[config.mk]
export PLATFORM = ihp-sg13g2
export DESIGN_NAME = ps2_command_tx
export DESIGN_NICKNAME = d
export VERILOG_FILES = /design/src/rtl/ps2_command_tx.sv
export SDC_FILE = /design/constraint.sdc
export NUM_CORES = 1
export LEC_CHECK = 0
export ABC_AREA = 0
export ABC_CLOCK_PERIOD_IN_PS = 1380
export BUFFER_PORTS_ARGS = -buffer_cell sg13g2_buf_4
export CORE_AREA = 24 24 163 166
export CTS_CLUSTER_DIAMETER = 50
export DETAILED_ROUTE_END_ITERATION = 8
export DIE_AREA = 0 0 187 190
export RECOVER_POWER = 50
export SLEW_MARGIN = 10
export SYNTH_ARGS = -nofsm -noshare
export SYNTH_HDL_FRONTEND = slang
export SYNTH_SLANG_ARGS = --single-unit
[constraint.sdc]
create_clock -name clock -period 1.38 [get_ports clock]
set_clock_uncertainty 0.15 [all_clocks]
set_input_delay 0 -clock clock [delete_from_list [all_inputs] [get_ports clock]]
set_output_delay 0 -clock clock [all_outputs]
set_load 0.01 [all_outputs]
[src/rtl/ps2_command_tx.sv]
// ps2_command_tx: host-to-device PS/2 command transmitter.
// Sends one command byte (start, d0..d7, odd parity, stop) over open-drain
// PS/2 clock/data lines and checks the device acknowledge bit.
module ps2_command_tx #(
  parameter int CLK_FREQ_HZ    = 50000000,
  parameter int INHIBIT_CYCLES = 5000,
  parameter int START_TIMEOUT  = 750000,
  parameter int XFER_TIMEOUT   = 100000
) (
  input  logic       clock,
  input  logic       resetn,
  input  logic       send_command,
  input  logic [7:0] command,
  input  logic       ps2_clk_i,
  input  logic       ps2_dat_i,
  output logic       ps2_clk_drive_low,
  output logic       ps2_dat_drive_low,
  output logic       busy,
  output logic       command_was_sent,
  output logic       error_timeout,
  output logic       error_no_ack
);

  // Reject parameter sets the counters cannot represent.
  if (CLK_FREQ_HZ <= 0 || INHIBIT_CYCLES < 1 || START_TIMEOUT < 1 || XFER_TIMEOUT < 1) begin : g_bad_params
    $error("ps2_command_tx: invalid parameter set");
  end

  localparam int INH_CNT_W = $clog2(INHIBIT_CYCLES + 1);
  localparam int ST_CNT_W  = $clog2(START_TIMEOUT + 1);
  localparam int XF_CNT_W  = $clog2(XFER_TIMEOUT + 1);

  localparam logic [INH_CNT_W-1:0] INH_LAST = INH_CNT_W'(INHIBIT_CYCLES - 1);
  localparam logic [INH_CNT_W-1:0] INH_MAX  = INH_CNT_W'(INHIBIT_CYCLES);
  localparam logic [ST_CNT_W-1:0]  ST_LAST  = ST_CNT_W'(START_TIMEOUT - 1);
  localparam logic [ST_CNT_W-1:0]  ST_MAX   = ST_CNT_W'(START_TIMEOUT);
  localparam logic [XF_CNT_W-1:0]  XF_LAST  = XF_CNT_W'(XFER_TIMEOUT - 1);
  localparam logic [XF_CNT_W-1:0]  XF_MAX   = XF_CNT_W'(XFER_TIMEOUT);

  typedef enum logic [2:0] {
    ST_IDLE         = 3'd0,
    ST_INHIBIT      = 3'd1,
    ST_START        = 3'd2,
    ST_WAIT_FIRST   = 3'd3,
    ST_XFER         = 3'd4,
    ST_WAIT_RELEASE = 3'd5
  } state_t;

  // Odd parity bit for a command byte: 1 when the byte has an even number of ones.
  function automatic logic odd_parity(input logic [7:0] data);
    return ~^data;
  endfunction

  state_t               state_r, state_s;
  logic [7:0]           cmd_r, cmd_s;
  logic [3:0]           edge_cnt_r, edge_cnt_s;
  logic [INH_CNT_W-1:0] inh_cnt_r, inh_cnt_s;
  logic [ST_CNT_W-1:0]  st_cnt_r, st_cnt_s;
  logic [XF_CNT_W-1:0]  xf_cnt_r, xf_cnt_s;
  logic                 dat_low_r, dat_low_s;
  logic                 clk_low_r;
  logic                 busy_r;
  logic                 sent_r, sent_s;
  logic                 tout_r, tout_s;
  logic                 noack_r, noack_s;

  logic clk_meta_r, clk_sync_r, clk_prev_r;
  logic dat_meta_r, dat_sync_r;
  logic clk_fall_s;

  // Two-flop synchronizers for both raw lines plus the clock history flop; idle bus is high.
  always_ff @(posedge clock or negedge resetn) begin
    if (!resetn) begin
      clk_meta_r <= 1'b1;
      clk_sync_r <= 1'b1;
      clk_prev_r <= 1'b1;
      dat_meta_r <= 1'b1;
      dat_sync_r <= 1'b1;
    end else begin
      clk_meta_r <= ps2_clk_i;
      clk_sync_r <= clk_meta_r;
      clk_prev_r <= clk_sync_r;
      dat_meta_r <= ps2_dat_i;
      dat_sync_r <= dat_meta_r;
    end
  end

  assign clk_fall_s = clk_prev_r & ~clk_sync_r;

  // Next-state, counter, data-line and result-pulse logic.
  always_comb begin
    state_s    = state_r;
    cmd_s      = cmd_r;
    edge_cnt_s = edge_cnt_r;
    inh_cnt_s  = inh_cnt_r;
    st_cnt_s   = st_cnt_r;
    xf_cnt_s   = xf_cnt_r;
    dat_low_s  = dat_low_r;
    sent_s     = 1'b0;
    tout_s     = 1'b0;
    noack_s    = 1'b0;

    case (state_r)
      ST_IDLE: begin
        dat_low_s = 1'b0;
        if (send_command) begin
          state_s    = ST_INHIBIT;
          cmd_s      = command;
          edge_cnt_s = 4'd0;
          inh_cnt_s  = '0;
          st_cnt_s   = '0;
          xf_cnt_s   = '0;
        end else begin
          state_s = ST_IDLE;
        end
      end

      ST_INHIBIT: begin
        if (inh_cnt_r == INH_LAST) begin
          state_s   = ST_START;
          dat_low_s = 1'b1;
        end else begin
          dat_low_s = 1'b0;
          inh_cnt_s = (inh_cnt_r == INH_MAX) ? inh_cnt_r : inh_cnt_r + INH_CNT_W'(1);
        end
      end

      ST_START: begin
        // Start bit stays driven while the clock is released.
        dat_low_s = 1'b1;
        st_cnt_s  = '0;
        state_s   = ST_WAIT_FIRST;
      end

      ST_WAIT_FIRST: begin
        if (clk_fall_s) begin
          state_s    = ST_XFER;
          edge_cnt_s = 4'd1;
          dat_low_s  = ~cmd_r[0];
          xf_cnt_s   = '0;
        end else if (st_cnt_r == ST_LAST) begin
          state_s   = ST_IDLE;
          dat_low_s = 1'b0;
          tout_s    = 1'b1;
        end else begin
          st_cnt_s = (st_cnt_r == ST_MAX) ? st_cnt_r : st_cnt_r + ST_CNT_W'(1);
        end
      end

      ST_XFER: begin
        xf_cnt_s = (xf_cnt_r == XF_MAX) ? xf_cnt_r : xf_cnt_r + XF_CNT_W'(1);
        if (xf_cnt_r == XF_LAST) begin
          state_s   = ST_IDLE;
          dat_low_s = 1'b0;
          tout_s    = 1'b1;
        end else if (clk_fall_s) begin
          // edge_cnt_r holds the number of edges already handled.
          edge_cnt_s = edge_cnt_r + 4'd1;
          case (edge_cnt_r)
            4'd1, 4'd2, 4'd3, 4'd4, 4'd5, 4'd6, 4'd7: begin
              dat_low_s = ~cmd_r[edge_cnt_r[2:0]];
            end
            4'd8: begin
              dat_low_s = ~odd_parity(cmd_r);
            end
            4'd9: begin
              dat_low_s = 1'b0;
            end
            4'd10: begin
              dat_low_s = 1'b0;
              if (!dat_sync_r) begin
                state_s = ST_WAIT_RELEASE;
              end else begin
                state_s = ST_IDLE;
                noack_s = 1'b1;
              end
            end
            default: begin
              dat_low_s = 1'b0;
            end
          endcase
        end else begin
          state_s = ST_XFER;
        end
      end

      ST_WAIT_RELEASE: begin
        dat_low_s = 1'b0;
        xf_cnt_s  = (xf_cnt_r == XF_MAX) ? xf_cnt_r : xf_cnt_r + XF_CNT_W'(1);
        if (clk_sync_r && dat_sync_r) begin
          state_s = ST_IDLE;
          sent_s  = 1'b1;
        end else if (xf_cnt_r == XF_LAST) begin
          state_s = ST_IDLE;
          tout_s  = 1'b1;
        end else begin
          state_s = ST_WAIT_RELEASE;
        end
      end

      default: begin
        state_s   = ST_IDLE;
        dat_low_s = 1'b0;
      end
    endcase
  end

  // State, counters and registered line/status outputs derived from the next state.
  always_ff @(posedge clock or negedge resetn) begin
    if (!resetn) begin
      state_r    <= ST_IDLE;
      cmd_r      <= 8'h00;
      edge_cnt_r <= 4'd0;
      inh_cnt_r  <= '0;
      st_cnt_r   <= '0;
      xf_cnt_r   <= '0;
      dat_low_r  <= 1'b0;
      clk_low_r  <= 1'b0;
      busy_r     <= 1'b0;
      sent_r     <= 1'b0;
      tout_r     <= 1'b0;
      noack_r    <= 1'b0;
    end else begin
      state_r    <= state_s;
      cmd_r      <= cmd_s;
      edge_cnt_r <= edge_cnt_s;
      inh_cnt_r  <= inh_cnt_s;
      st_cnt_r   <= st_cnt_s;
      xf_cnt_r   <= xf_cnt_s;
      dat_low_r  <= dat_low_s;
      clk_low_r  <= (state_s == ST_INHIBIT) || (state_s == ST_START);
      busy_r     <= (state_s != ST_IDLE);
      sent_r     <= sent_s;
      tout_r     <= tout_s;
      noack_r    <= noack_s;
    end
  end

  assign ps2_clk_drive_low = clk_low_r;
  assign ps2_dat_drive_low = dat_low_r;
  assign busy              = busy_r;
  assign command_was_sent  = sent_r;
  assign error_timeout     = tout_r;
  assign error_no_ack      = noack_r;

endmodule
=== Yosys cells after proc, flatten, opt, wreduce, memory -nomap -nowiden ===
Index checks and enable logic that the tools add are counted.

* Equal/unequal tests: 34
* Reduce and logical (&&, ||, !) cells: 17
* Add/subtract/negate cells: 4
* Order comparisons: 1
* Bitwise gates (word level): 5
* Multiplexer cells: 50

{| class="wikitable"
|+ Operator list
! kind !! count
|-
| two-way mux 20 bit || 4
|-
| one-hot mux 20 bit (3 select lines) || 1
|-
| two-way mux 17 bit || 3
|-
| one-hot mux 17 bit (3 select lines) || 1
|-
| == test 20 bit, second input constant || 2
|-
| two-way mux 13 bit || 3
|-
| == test 17 bit, second input constant || 2
|-
| two-way mux 3 bit || 9
|-
| == test 13 bit, second input constant || 2
|-
| one-hot mux 13 bit (2 select lines) || 1
|-
| adder 20 x 1 -> 20 bit, second input constant || 1
|-
| != test 2 bit, second input constant || 10
|-
| two-way mux 1 bit || 18
|-
| one-hot mux 3 bit (6 select lines) || 1
|-
| adder 17 x 1 -> 17 bit, second input constant || 1
|-
| == test 4 x 3 -> 1 bit, second input constant || 4
|-
| two-way mux 4 bit || 4
|-
| adder 13 x 1 -> 13 bit, second input constant || 1
|-
| one-hot mux 4 bit (3 select lines) || 1
|-
| nonzero test 3 bit || 4
|-
| AND reduction 5 bit || 2
|-
| == test 3 x 2 -> 1 bit, second input constant || 3
|-
| == test 4 x 2 -> 1 bit, second input constant || 2
|-
| == test 4 bit, second input constant || 2
|-
| other kinds (21) || 29
|}

* Word-level logic and storage cells: 128
* Bits in registers: 76
* Bits of input ports: 13
* Output and inout bits: 6

=== Longest topological paths before layout ===
Gate-level depths: netlist (run 1).

* Word-level depth: 7
* Mapped depth: 10
* Depth with buffers taken out: 6

=== Least setup slack after synthesis (run 1) ===
Ideal clock, no wire load.

* Kind: register to register
* Start point: register st_cnt_r[0]
* End point: register st_cnt_r[19]
* Data required time: 1.110 ns
* Setup slack: -0.101 ns
* Cell stages (with the launch flop): 8
* Arrival: 1.210 ns
* Path through: dfrbpq_1 buf_16 nand4_1 or4_1 nor4_2 nand4_1 xnor2_1 nor2_2

* Cells in the longest elaborated chain, start to end: 5
* Elaborated cells between the ends (all ways): 10
* Those cells by class: add/sub (1); eq/ne (4); mux (4); reduce/logical (1)

{| class="wikitable"
|+ RTL lines
! element !! RTL line !! source
|-
| start, declared || 58 || <nowiki>logic [ST_CNT_W-1:0] st_cnt_r, st_cnt_s;</nowiki>
|-
| start signal, assigned || 228 || <nowiki>st_cnt_r <= st_cnt_s;</nowiki>
|-
| adder 20 x 1 -> 20 bit || 146 || <nowiki>st_cnt_s = (st_cnt_r == ST_MAX) ? st_cnt_r : st_cnt_r + ST_CNT_W'(1);</nowiki>
|-
| two-way mux 20 bit || 146 ||
|-
| two-way mux 20 bit || 141 || <nowiki>end else if (st_cnt_r == ST_LAST) begin</nowiki>
|-
| two-way mux 20 bit || 136 || <nowiki>if (clk_fall_s) begin</nowiki>
|-
| one-hot mux 20 bit (3 select lines) || 103 || <nowiki>case (state_r)</nowiki>
|}

Several ways; a longest one is shown, not always the timed one. The select of a mux whose other input is x is not followed.
A chain may end at the register's enable or synchronous reset.

=== Worst setup path in the final report (run 1) ===
* Start point: register st_cnt_r[8]
* End point: register dat_low_r, in the netlist ps2_dat_drive_low

* Cells in the longest elaborated chain, start to end: 3

{| class="wikitable"
|+ RTL lines
! element !! RTL line !! source
|-
| == test 20 bit || 141 ||
|-
| != test 3 bit (no line) || - ||
|-
| AND reduction 2 bit (no line) || - ||
|-
| end signal, assigned || 230 || <nowiki>dat_low_r <= dat_low_s;</nowiki>
|-
| end, declared || 60 || <nowiki>logic dat_low_r, dat_low_s;</nowiki>
|}

No other way between the ends.

==> results of run 1 <==
## sequential cells by signal, indices dropped and copies added (netlist names)
| name | flops |
|---|---|
| st_cnt_r | 20 |
| xf_cnt_r | 17 |
| inh_cnt_r | 13 |
| cmd_r | 8 |
| edge_cnt_r | 4 |
| state_r | 3 |
| busy | 1 |
| clk_meta_r | 1 |
| clk_prev_r | 1 |
| clk_sync_r | 1 |
| command_was_sent | 1 |
| dat_meta_r | 1 |
| dat_sync_r | 1 |
| error_no_ack | 1 |
| error_timeout | 1 |
| ps2_clk_drive_low | 1 |
| ps2_dat_drive_low | 1 |
## timing repair
action	4_1_cts	5_1_grt
cloned	0	0
gates resized for setup	9	41
setup buffers	5	15
pin swaps	15	39
endpoints found under the setup margin	41	53
hold endpoints to repair	25	0
hold buffers	12	0
## critical path, stage by stage, from the launching register on
cell and delay, ns:
dfrbpq_1 0.18, nand4_1 0.12, buf_2 0.12, nor4_2 0.12, buf_1 0.11, nand3_1 0.11
buf_1 0.10, a22oi_1 0.09, o21ai_1 0.07, a21o_1 0.11
## synth_stat cells (all sizes together)
cell	instances
nor2b	14
nand2b	19
dlygate4sd1	1
a21o	4
a22oi	4
nor4	9
and2	11
or4	3
buf	30
nor3	9
nand3	20
nor2	58
xnor2	13
or3	1
a221oi	2
and4	7
nand3b	5
a21oi	15
o21ai	48
nand2	19
nand4	22
mux2	10
and3	10
inv	14
or2	10
dfrbpq	76
xor2	21
## routing by layer
metal	vias up	part of all wire	GRT usage
Metal1	1944	-	-
Metal2	1628	0.55	0.132
Metal3	80	0.42	0.0811
Metal4	0	0.034	0
Metal5	-	0	0
## final cells by class
class / instances / area [sq um]
clock inverter: 4 / 21.8
sequential: 76 / 3750
multi-input combinational: 334 / 3510
timing repair buffer: 162 / 1580
inverter: 14 / 76.2
fill: 1043 / 9200
clock buffer: 17 / 749
## report_power, final
part,switching [mW],internal (mW),total (mW)
logic,0.0718,0.0879,0.160
clock network,0.728,1.74,2.47
registers,0.0424,2.99,3.04
## kinds of logic after synthesis
logic type,synth area share
muxes,0.0240
xor gates and xnor gates,0.0652
and+or+nand+nor,0.269
DFF,0.492
buffers and inverters,0.0576
AOI/OAI and AO/OA,0.0925
## stage by stage
step	util	worst slack, ns
after floorplan	-	-0.0340
after global placement	0.444	-0.0378
after detailed placement	0.444	-0.0949
after CTS	0.500	0.000761
after global routing	0.513	-0.158
final	0.513	-0.0161
## worst max path at each step
| stage | slack [ns] | start | cells past startpoint | end |
|---|---|---|---|---|
| finish | -0.02 | st_cnt_r[8] | 9 | ps2_dat_drive_low |
| global placement | -0.04 | state_r[1] | 7 | inh_cnt_r[12] |
| detailed placement | -0.09 | state_r[1] | 7 | inh_cnt_r[12] |
| floorplan | -0.03 | st_cnt_r[1] | 7 | st_cnt_r[19] |
| global route | -0.16 | st_cnt_r[7] | 9 | ps2_dat_drive_low |
| CTS | 0.0008 | state_r[1] | 8 | inh_cnt_r[8] |
==> flow_metrics.py, run 1 <==
metrics = {
    "placement": {
        "dp_cells": 555,
        "placed_area_sq_um": 8380,
        "dp_hpwl_um": 9740,
        "numPortBuffers": 18,
        "place.gp.congestion": 0.462,
    },
    "synthesis": {
        "avgSynthCellArea_sq_um": 16.6,
        "syn_area_sq_um": 7570,
        "yosysSeqAreaShare": 0.492,
        "yosys-top-cells-area": "dfrbpq_1 (49%), o21ai_1 (5.8%), nor2_1 (5.4%), xor2_1 (4.0%), nand4_1 (3.2%)",
        "synth_top_cell_area_share": 0.492,
        "yosysTopAreaCell": "dfrbpq_1",
        "synthCells": 455,
        "yosys_warnings": 1,
        "ys_ff_latch": 76,
        "synth_fp_nets": 468,
        "synth_cell_types": 35,
    },
    "worst_setup_path": {
        "r2r_setup_slack_ns": -0.02,
        "r2r_cells": 9,
        "critPathKind": "flop to flop",
        "r2r_end": "ps2_dat_drive_low",
        "rr_startpoint": "st_cnt_r[8]",
        "cp.arrival_ns": 1.42,
        "worst-path-max-fanout": 3,
        "crit_required_ns": 1.41,
        "worst_setup_path_start_kind": "flop",
        "endpoint_kind": "flop",
    },
    "cts": {
        "clockBufferDepth": 2,
        "cts_tree": "built",
        "clk_pin_slew_worst_paths_ns": 0.03,
        "cts_buffers": 17,
        "clkLatencyLatePin_ns": 0.30,
        "root_buffer": "buf_8",
        "htreeDepth": 4,
        "clock-sinks": 76,
    },
    "grt": {
        "first_global_vias": 3622,
        "grt_pass1_wl_um": 21500,
        "grt_max_degree": 17,
        "antenna_found_initial": 0,
        "overflow": 0,
        "grt_util_all_layers": 0.0520,
    },
    "finish": {
        "layout-drive-gt1-share": 0.153,
        "fin_cells": 607,
        "stdcell_area_sq_um": 9680,
        "diodes": 0,
        "area_growth_pct": 27.9,
        "final_common_cell": "buf_1",
        "final_cell_mix": "buf_1 (111), dfrbpq_1 (63), nor2_1 (55)",
        "nets": 618,
    },
    "timing": {
        "period_minus_slack_ns": 1.40,
        "drv_slew": 0,
        "setup_ws_ns": -0.0161,
        "setup_violations": 4,
        "tightest_slew_ns": 0.246,
        "max_freq_mhz": 716,
        "drv_fanout": 1,
        "fin_crit_sh": 1.01,
        "timing.slew.headroom": 0.902,
        "holdWs_ns": 0.0406,
        "grt_setup_unrepaired": "true",
        "tns_ns": -0.0414,
        "hold_viol": 0,
    },
    "power_and_ir_drop": {
        "power.leakage_nw": 644,
        "total_power_mw": 5.67,
        "p_per_area_nw_per_um2": 585,
        "max-vdd-ir-drop_mv": 13.8,
    },
    "min_path": {
        "min_path_type": "flop to flop",
        "hp-start": "dat_meta_r",
        "whs_path_depth": 0,
        "hold_end": "dat_sync_r",
    },
    "drt": {
        "routed-wl-metal4_um": 461,
        "drcViolationCount": 0,
        "routed_wl_um": 13400,
        "post_drt_wl_per_cell_um": 22.0,
        "drt-vias-per-instance": 6.02,
        "drtPass1Iterations": 4,
        "ant_nets": 0,
        "drt-metal2-wl_um": 7360,
        "dr.first_iter.drc_count": 158,
        "routed-via-count": 3652,
        "wl_metal3_um": 5560,
    },
    "die": {
        "io_pins": 19,
        "coreArea_sq_um": 18900,
        "die_w_um": 187,
        "placementRows": 36,
        "initial_core_util": 0.401,
        "die_area_sq_um": 35500,
        "die_y_um": 190,
        "tap_cells": 0,
    },
    "flow_run": {
        "max_cap_viol_count": 0,
    },
    "outcome": {
        "violations": "max-fanout violations, negative setup slack",
        "status": "complete, but fails checks",
    },
}
(Power assumes the default switching activity.)
==> run 2, diff against run 1 <==
Settings changed: SETUP_SLACK_MARGIN set to 0.02.
==> run 2 against run 1 <==
The flow still finishes with violations (max-fanout violations, negative setup slack). Die area unchanged. Cell area grew 2.6%. Flip-flop and latch count unchanged. Largest cell class unchanged. Largest power group unchanged. Non-clock buffer count grew 17. Hold slack improved by 0.0020 ns. Total power is 2.0% higher.
==> flow_metrics.py, run 2 (same netlist as run 1, synthesis figures left out) <==
metrics = {
    "outcome": {
        "status": "complete, but fails checks",
        "violations": "max-fanout violations, negative setup slack",
    },
    "power_and_ir_drop": {
        "pwr-share-clk": 0.447,
        "max-vdd-ir-drop_mv": 8.64,
        "p_sw_mw": 0.864,
        "power.leakage_nw": 633,
        "internal_power_mw": 4.91,
        "total_power_mw": 5.78,
        "comb_power_share": 0.028,
        "switching_share": 0.150,
        "power_frac_seq": 0.524,
        "p_per_area_nw_per_um2": 582,
    },
    "cts": {
        "clockBufferDepth": 2,
        "root_buffer": "buf_8",
        "htreeDepth": 4,
        "cts_tree": "built",
        "clkLatencyLatePin_ns": 0.30,
        "clk_pin_slew_worst_paths_ns": 0.03,
        "clock-sinks": 76,
        "cts_buffers": 17,
    },
    "timing": {
        "hold_viol": 0,
        "timing.slew.headroom": 0.907,
        "setup_violations": 17,
        "max_freq_mhz": 691,
        "grt_setup_unrepaired": "true",
        "setup_ws_ns": -0.0664,
        "drv_fanout": 1,
        "fin_crit_sh": 1.05,
        "period_minus_slack_ns": 1.45,
        "tightest_slew_ns": 0.234,
        "drv_slew": 0,
    },
    "min_path": {
        "min_path_type": "flop to flop",
        "whs_path_depth": 0,
        "hp-start": "dat_meta_r",
        "hold_end": "dat_sync_r",
    },
    "finish": {
        "layout-drive-gt1-share": 0.180,
        "fin_cells": 635,
        "final_cell_mix": "buf_1 (129), dfrbpq_1 (66), nor2_1 (53)",
        "utilization": 0.526,
        "fillCellCount": 1019,
        "regMostFlops": "st_cnt_r",
        "largest_register_ffs": 20,
        "reg_top3": "st_cnt_r: 20 flops, xf_cnt_r: 17 flops, inh_cnt_r: 13 flops",
        "diodes": 0,
        "final_common_cell": "buf_1",
        "nets": 635,
        "area_growth_pct": 31.2,
    },
    "placement": {
        "dp_cells": 558,
        "pre_cts_ws_ns": -0.0793,
        "dp_hpwl_um": 9860,
        "numPortBuffers": 18,
        "place.gp.congestion": 0.479,
    },
    "worst_setup_path": {
        "cpMostUsedCell": "buf_1",
        "cp_slowest_cell": "or4_1",
        "critPathKind": "flop to flop",
        "worst-path-max-fanout": 3,
        "crit_chain": "nand4_1 > buf_1 > or4_1 > nor4_2 > buf_1 > nand2b_1 > xor2_1 > nor2_1",
        "endpoint_kind": "flop",
        "r2r_setup_slack_ns": -0.07,
        "cp.arrival_ns": 1.47,
        "rr_startpoint": "st_cnt_r[1]",
        "r2r_cells": 8,
        "worst_setup_path_start_kind": "flop",
        "r2r_end": "st_cnt_r[18]",
        "cp_top_family": "simple AND/OR/NAND/NOR gates",
        "max_stage_delay_ns": 0.23,
        "crit_buf_inv": 2,
        "crit_required_ns": 1.40,
    },
    "drt": {
        "dr.first_iter.drc_count": 158,
        "routed-wl-metal4_um": 521,
        "drt-metal2-wl_um": 7670,
        "ant_nets": 0,
        "wl_metal3_um": 5580,
        "routed_wl_um": 13800,
        "drcViolationCount": 0,
        "drt-vias-per-instance": 5.91,
        "drtPass1Iterations": 4,
        "routed-via-count": 3751,
        "post_drt_wl_per_cell_um": 21.7,
    },
    "die": {
        "die_area_sq_um": 35500,
        "coreArea_sq_um": 18900,
        "die_w_um": 187,
        "io_pins": 19,
        "placementRows": 36,
        "die_y_um": 190,
        "initial_core_util": 0.401,
        "tap_cells": 0,
    },
    "grt": {
        "overflow": 0,
        "first_global_vias": 3665,
        "grt_util_all_layers": 0.0534,
        "grt_pass1_wl_um": 22200,
        "antenna_found_initial": 0,
        "grt_max_degree": 17,
    },
    "flow_run": {
        "max_cap_viol_count": 0,
    },
}
## run 2: changes by cell type in the layout (fill, tap and decap cells not counted), sizes merged
cell | before | now
dlygate4sd2 | 5 | 2
buf | 162 | 193
## run 2: layout make-up
class                   instances  area (sq um)  area share
clock buffers                  28           829      0.0835
clock inverters                 4          21.8     0.00219
inverters                      14          78.0     0.00786
multi-input cells             334          3560       0.359
flip-flops and latches         76          3740       0.377
repair buffers                179          1690       0.171
## run 2: layer usage
layer,part of all wire,GRT usage,up-vias
Metal5,0,0,-
Metal4,0.038,0.00137,0
Metal1,-,-,1981
Metal3,0.41,0.0808,112
Metal2,0.56,0.137,1658
## run 2: power by group through the flow
stage | clock [mW] | combinational (mW) | sequential [mW]
after floorplan | 0 | 0.0703 | 3.05
after global placement | 0 | 0.143 | 3.05
after detailed placement | 0 | 0.148 | 3.05
after CTS | 2.63 | 0.170 | 3.03
after global routing | 2.72 | 0.184 | 3.03
final | 2.58 | 0.163 | 3.03
## run 2: worst max-delay path by stage
stage / cells after the start / start / slack [ns] / to
2_1_floorplan: 7 / st_cnt_r[1] / -0.03 / st_cnt_r[19]
3_3_place_gp: 8 / st_cnt_r[8] / -0.04 / st_cnt_r[18]
3_5_place_dp: 8 / st_cnt_r[8] / -0.08 / st_cnt_r[18]
4_1_cts: 8 / st_cnt_r[7] / -0.01 / st_cnt_r[18]
5_1_grt: 8 / st_cnt_r[13] / -0.13 / ps2_dat_drive_low
6_report: 8 / st_cnt_r[1] / -0.07 / st_cnt_r[18]
## run 2: what timing repair did
| item | CTS | global route |
|---|---|---|
| resized for setup | 11 | 54 |
| hold buffers | 12 | 0 |
| setup endpoints to repair | 37 | 55 |
| pin swaps | 9 | 64 |
| endpoints found under the hold margin | 42 | 0 |
| setup buffers | 7 | 29 |
## run 2: metrics by stage
step / area, sq um / TNS, ns / hold slack (ns)
global placement: 8440 / -0.202 / -0.0279
finish: 9930 / -0.378 / 0.0426
global route: 9930 / -2.33 / 0.0489
detailed placement: 8440 / -0.727 / -0.0279
CTS: 9620 / -0.0340 / 0.0250
floorplan: 7600 / -0.0577 / -0.0992
## run 2: worst register-to-register path, stage by stage, from the launching register on
cell and delay (ns):
dfrbpq_1 0.19, nand4_1 0.14, buf_1 0.10, or4_1 0.23
nor4_2 0.17, buf_1 0.12, nand2b_1 0.07, xor2_1 0.10
nor2_1 0.05
==> run 3, diff against run 2 <==
Settings changed: ABC_AREA 0 to 1, CORE_AREA 24 24 163 166 to 24 24 161 164, DIE_AREA 0 0 187 190 to 0 0 185 188.
==> run 3 against run 2 <==
The run still ends with max-fanout violations, negative setup slack unresolved. Routed wire length increased by 7.4%. Utilization increased by 2.6 points. Fmax decreased by 3.3%. Hold slack improved by 0.0020 ns. Sequential power decreased by 5%.
==> flow_metrics.py, run 3 <==
metrics = {
    "worst_setup_path": {
        "r2r_setup_slack_ns": -0.12,
        "r2r_cells": 15,
        "rr_startpoint": "st_cnt_r[0]",
        "worst_setup_path_start_kind": "flop",
        "crit_chain": "buf_1 > buf_2 > nor2_2 > nand2_2 > nand2_2 > nand2_2 > nor2_2 > nand2_2 > nand2_2 > nor2_2 > nand2_2 > nor2_2 > buf_1 > nand2b_2 > a22oi_1",
        "cp.arrival_ns": 1.55,
        "critPathKind": "flop to flop",
        "endpoint_kind": "flop",
        "crit_required_ns": 1.44,
        "cpMostUsedCell": "nand2_2",
        "max_stage_delay_ns": 0.20,
        "worst-path-max-fanout": 6,
        "r2r_end": "st_cnt_r[9]",
        "startpoint": "st_cnt_r[0]",
        "cp_slowest_cell": "dfrbpq_2",
    },
    "synthesis": {
        "synth_fp_nets": 505,
        "yosys_warnings": 1,
        "synthCells": 492,
        "yosysSeqAreaShare": 0.508,
        "synthFlopType": "dfrbpq_1",
        "yosysTopAreaCell": "dfrbpq_1",
        "synth_top_cell_area_share": 0.508,
        "synth_cell_types": 31,
        "yosys-top-cells-count": "dfrbpq_1 (76), nand2_1 (74), inv_1 (66), nor2_1 (59), o21ai_1 (28)",
        "synth.most_common_cell": "dfrbpq_1",
        "syn_area_sq_um": 7340,
        "avgSynthCellArea_sq_um": 14.9,
        "yosys-top-cells-area": "dfrbpq_1 (51%), nand2_1 (7.3%), nor2_1 (5.8%), inv_1 (4.9%), o21ai_1 (3.5%)",
        "ys_ff_latch": 76,
    },
    "finish": {
        "nets": 734,
        "fillCellCount": 1040,
        "diodes": 0,
        "final_cell_mix": "buf_1 (152), dfrbpq_1 (54), inv_1 (48)",
        "final_common_cell": "buf_1",
        "area_growth_pct": 40.1,
        "regMostFlops": "st_cnt_r",
        "largest_register_ffs": 20,
        "reg_top3": "st_cnt_r: 20 flops, xf_cnt_r: 17 flops, inh_cnt_r: 13 flops",
        "layout-drive-gt1-share": 0.353,
        "stdcell_area_sq_um": 10300,
    },
    "min_path": {
        "hold_end": "dat_sync_r",
        "hp-start": "dat_meta_r",
        "whs_path_depth": 0,
        "min_path_type": "flop to flop",
    },
    "timing": {
        "holdWs_ns": 0.0446,
        "tightest_slew_ns": 0.235,
        "timing.slew.headroom": 0.906,
        "fin_crit_sh": 1.08,
        "period_minus_slack_ns": 1.50,
        "grt_setup_unrepaired": "true",
        "drv_slew": 0,
        "drv_fanout": 1,
        "max_freq_mhz": 668,
        "hold_viol": 0,
        "setup_ws_ns": -0.116,
        "setup_violations": 38,
    },
    "drt": {
        "drtPass1Iterations": 4,
        "routed_wl_um": 14800,
        "routed-via-count": 4007,
        "dr.first_iter.drc_count": 210,
        "ant_nets": 0,
        "drcViolationCount": 0,
        "drt-vias-per-instance": 5.54,
        "post_drt_wl_per_cell_um": 20.4,
    },
    "flow_run": {
        "max_cap_viol_count": 0,
    },
    "grt": {
        "grt_util_all_layers": 0.0565,
        "overflow": 0,
        "grt_max_degree": 17,
        "antenna_found_initial": 0,
        "first_global_vias": 3910,
        "grt_pass1_wl_um": 23100,
    },
    "die": {
        "initial_core_util": 0.394,
        "io_pins": 19,
        "die_area_sq_um": 34800,
        "tap_cells": 0,
        "die_y_um": 188,
        "placementRows": 36,
        "die_w_um": 185,
        "coreArea_sq_um": 18600,
    },
    "cts": {
        "clkLatencyLatePin_ns": 0.34,
        "htreeDepth": 4,
        "root_buffer": "buf_4",
        "clockBufferDepth": 2,
        "cts_tree": "built",
        "clk_pin_slew_worst_paths_ns": 0.03,
        "cts_buffers": 17,
        "clock-sinks": 76,
    },
    "placement": {
        "placed_area_sq_um": 8450,
        "place.gp.congestion": 0.482,
        "pre_cts_ws_ns": -0.0984,
        "dp_hpwl_um": 9810,
        "numPortBuffers": 18,
    },
    "power_and_ir_drop": {
        "p_per_area_nw_per_um2": 436,
        "max-vdd-ir-drop_mv": 9.07,
        "power.leakage_nw": 585,
    },
    "outcome": {
        "status": "complete, but fails checks",
        "violations": "max-fanout violations, negative setup slack",
    },
}
run 3: cells by family (layout without fill, tap and decap cells):
logic type / after synthesis / in the layout / synth area share
simple gates: 259 / 259 / 0.311
buf+inv: 78 / 309 / 0.0646
flops: 76 / 76 / 0.508
compound gates: 63 / 63 / 0.0821
xor+xnor: 9 / 9 / 0.0178
mux: 7 / 7 / 0.0173
run 3: routing by layer:
layer   track usage  vias up  routed length (um)
Metal1            -     2130                   -
Metal2        0.149     1788                8640
Metal3       0.0833       86                5690
Metal4     0.000380        3                 443
Metal5            0        -                   7
run 3: critical path: cells and delay by family (launching register included):
family	cells	cell delay (ns)
buffers and inverters	3	0.24
AO/OA/AOI/OAI	1	0.09
AND/OR/NAND/NOR	11	0.69
flip-flops	1	0.20
run 3: area by class of cell:
class / instances / area [sq um] / share of cell area
timing repair buffer: 216 / 2000 / 0.195
clock inverter: 4 / 21.8 / 0.00212
inverter: 72 / 457 / 0.0445
sequential: 76 / 3760 / 0.366
clock buffer: 17 / 392 / 0.0381
multi-input combinational: 338 / 3640 / 0.354
run 3: how the worst max path moves through the flow:
stage	endpoint	slack (ns)	depth (start not counted)
floorplan	st_cnt_r[16]	0.003	10
global placement	inh_cnt_r[9]	-0.05	11
detailed placement	inh_cnt_r[10]	-0.1	10
CTS	st_cnt_r[16]	-0.04	10
global route	st_cnt_r[16]	-0.22	10
finish	st_cnt_r[9]	-0.12	15
run 3: through the flow:
step | utilization | TNS, ns | total power [mW] | instances
finish | 0.552 | -2.27 | 4.48 | 723
global route | 0.552 | -6.79 | 4.61 | 723
CTS | 0.517 | -0.274 | 4.51 | 700
detailed placement | 0.454 | -1.29 | 3.02 | 630
global placement | 0.454 | -0.397 | 3.01 | 630
floorplan | - | 0 | 2.95 | 492
run 3: timing repair:
item / CTS / global route
pin swaps: 21 / 57
hold buffers: 14 / 0
hold endpoints to repair: 45 / 0
setup buffers: 36 / 28
resized for setup: 69 / 127
endpoints found under the setup margin: 49 / 66
run 3: power by group:
| group | switching (mW) | total, mW | internal (mW) |
|---|---|---|---|
| combinational | 0.0584 | 0.125 | 0.0664 |
| sequential | 0.0100 | 2.89 | 2.88 |
| clock | 0.580 | 1.46 | 0.882 |
| total | 0.649 | 4.48 | 3.83 |
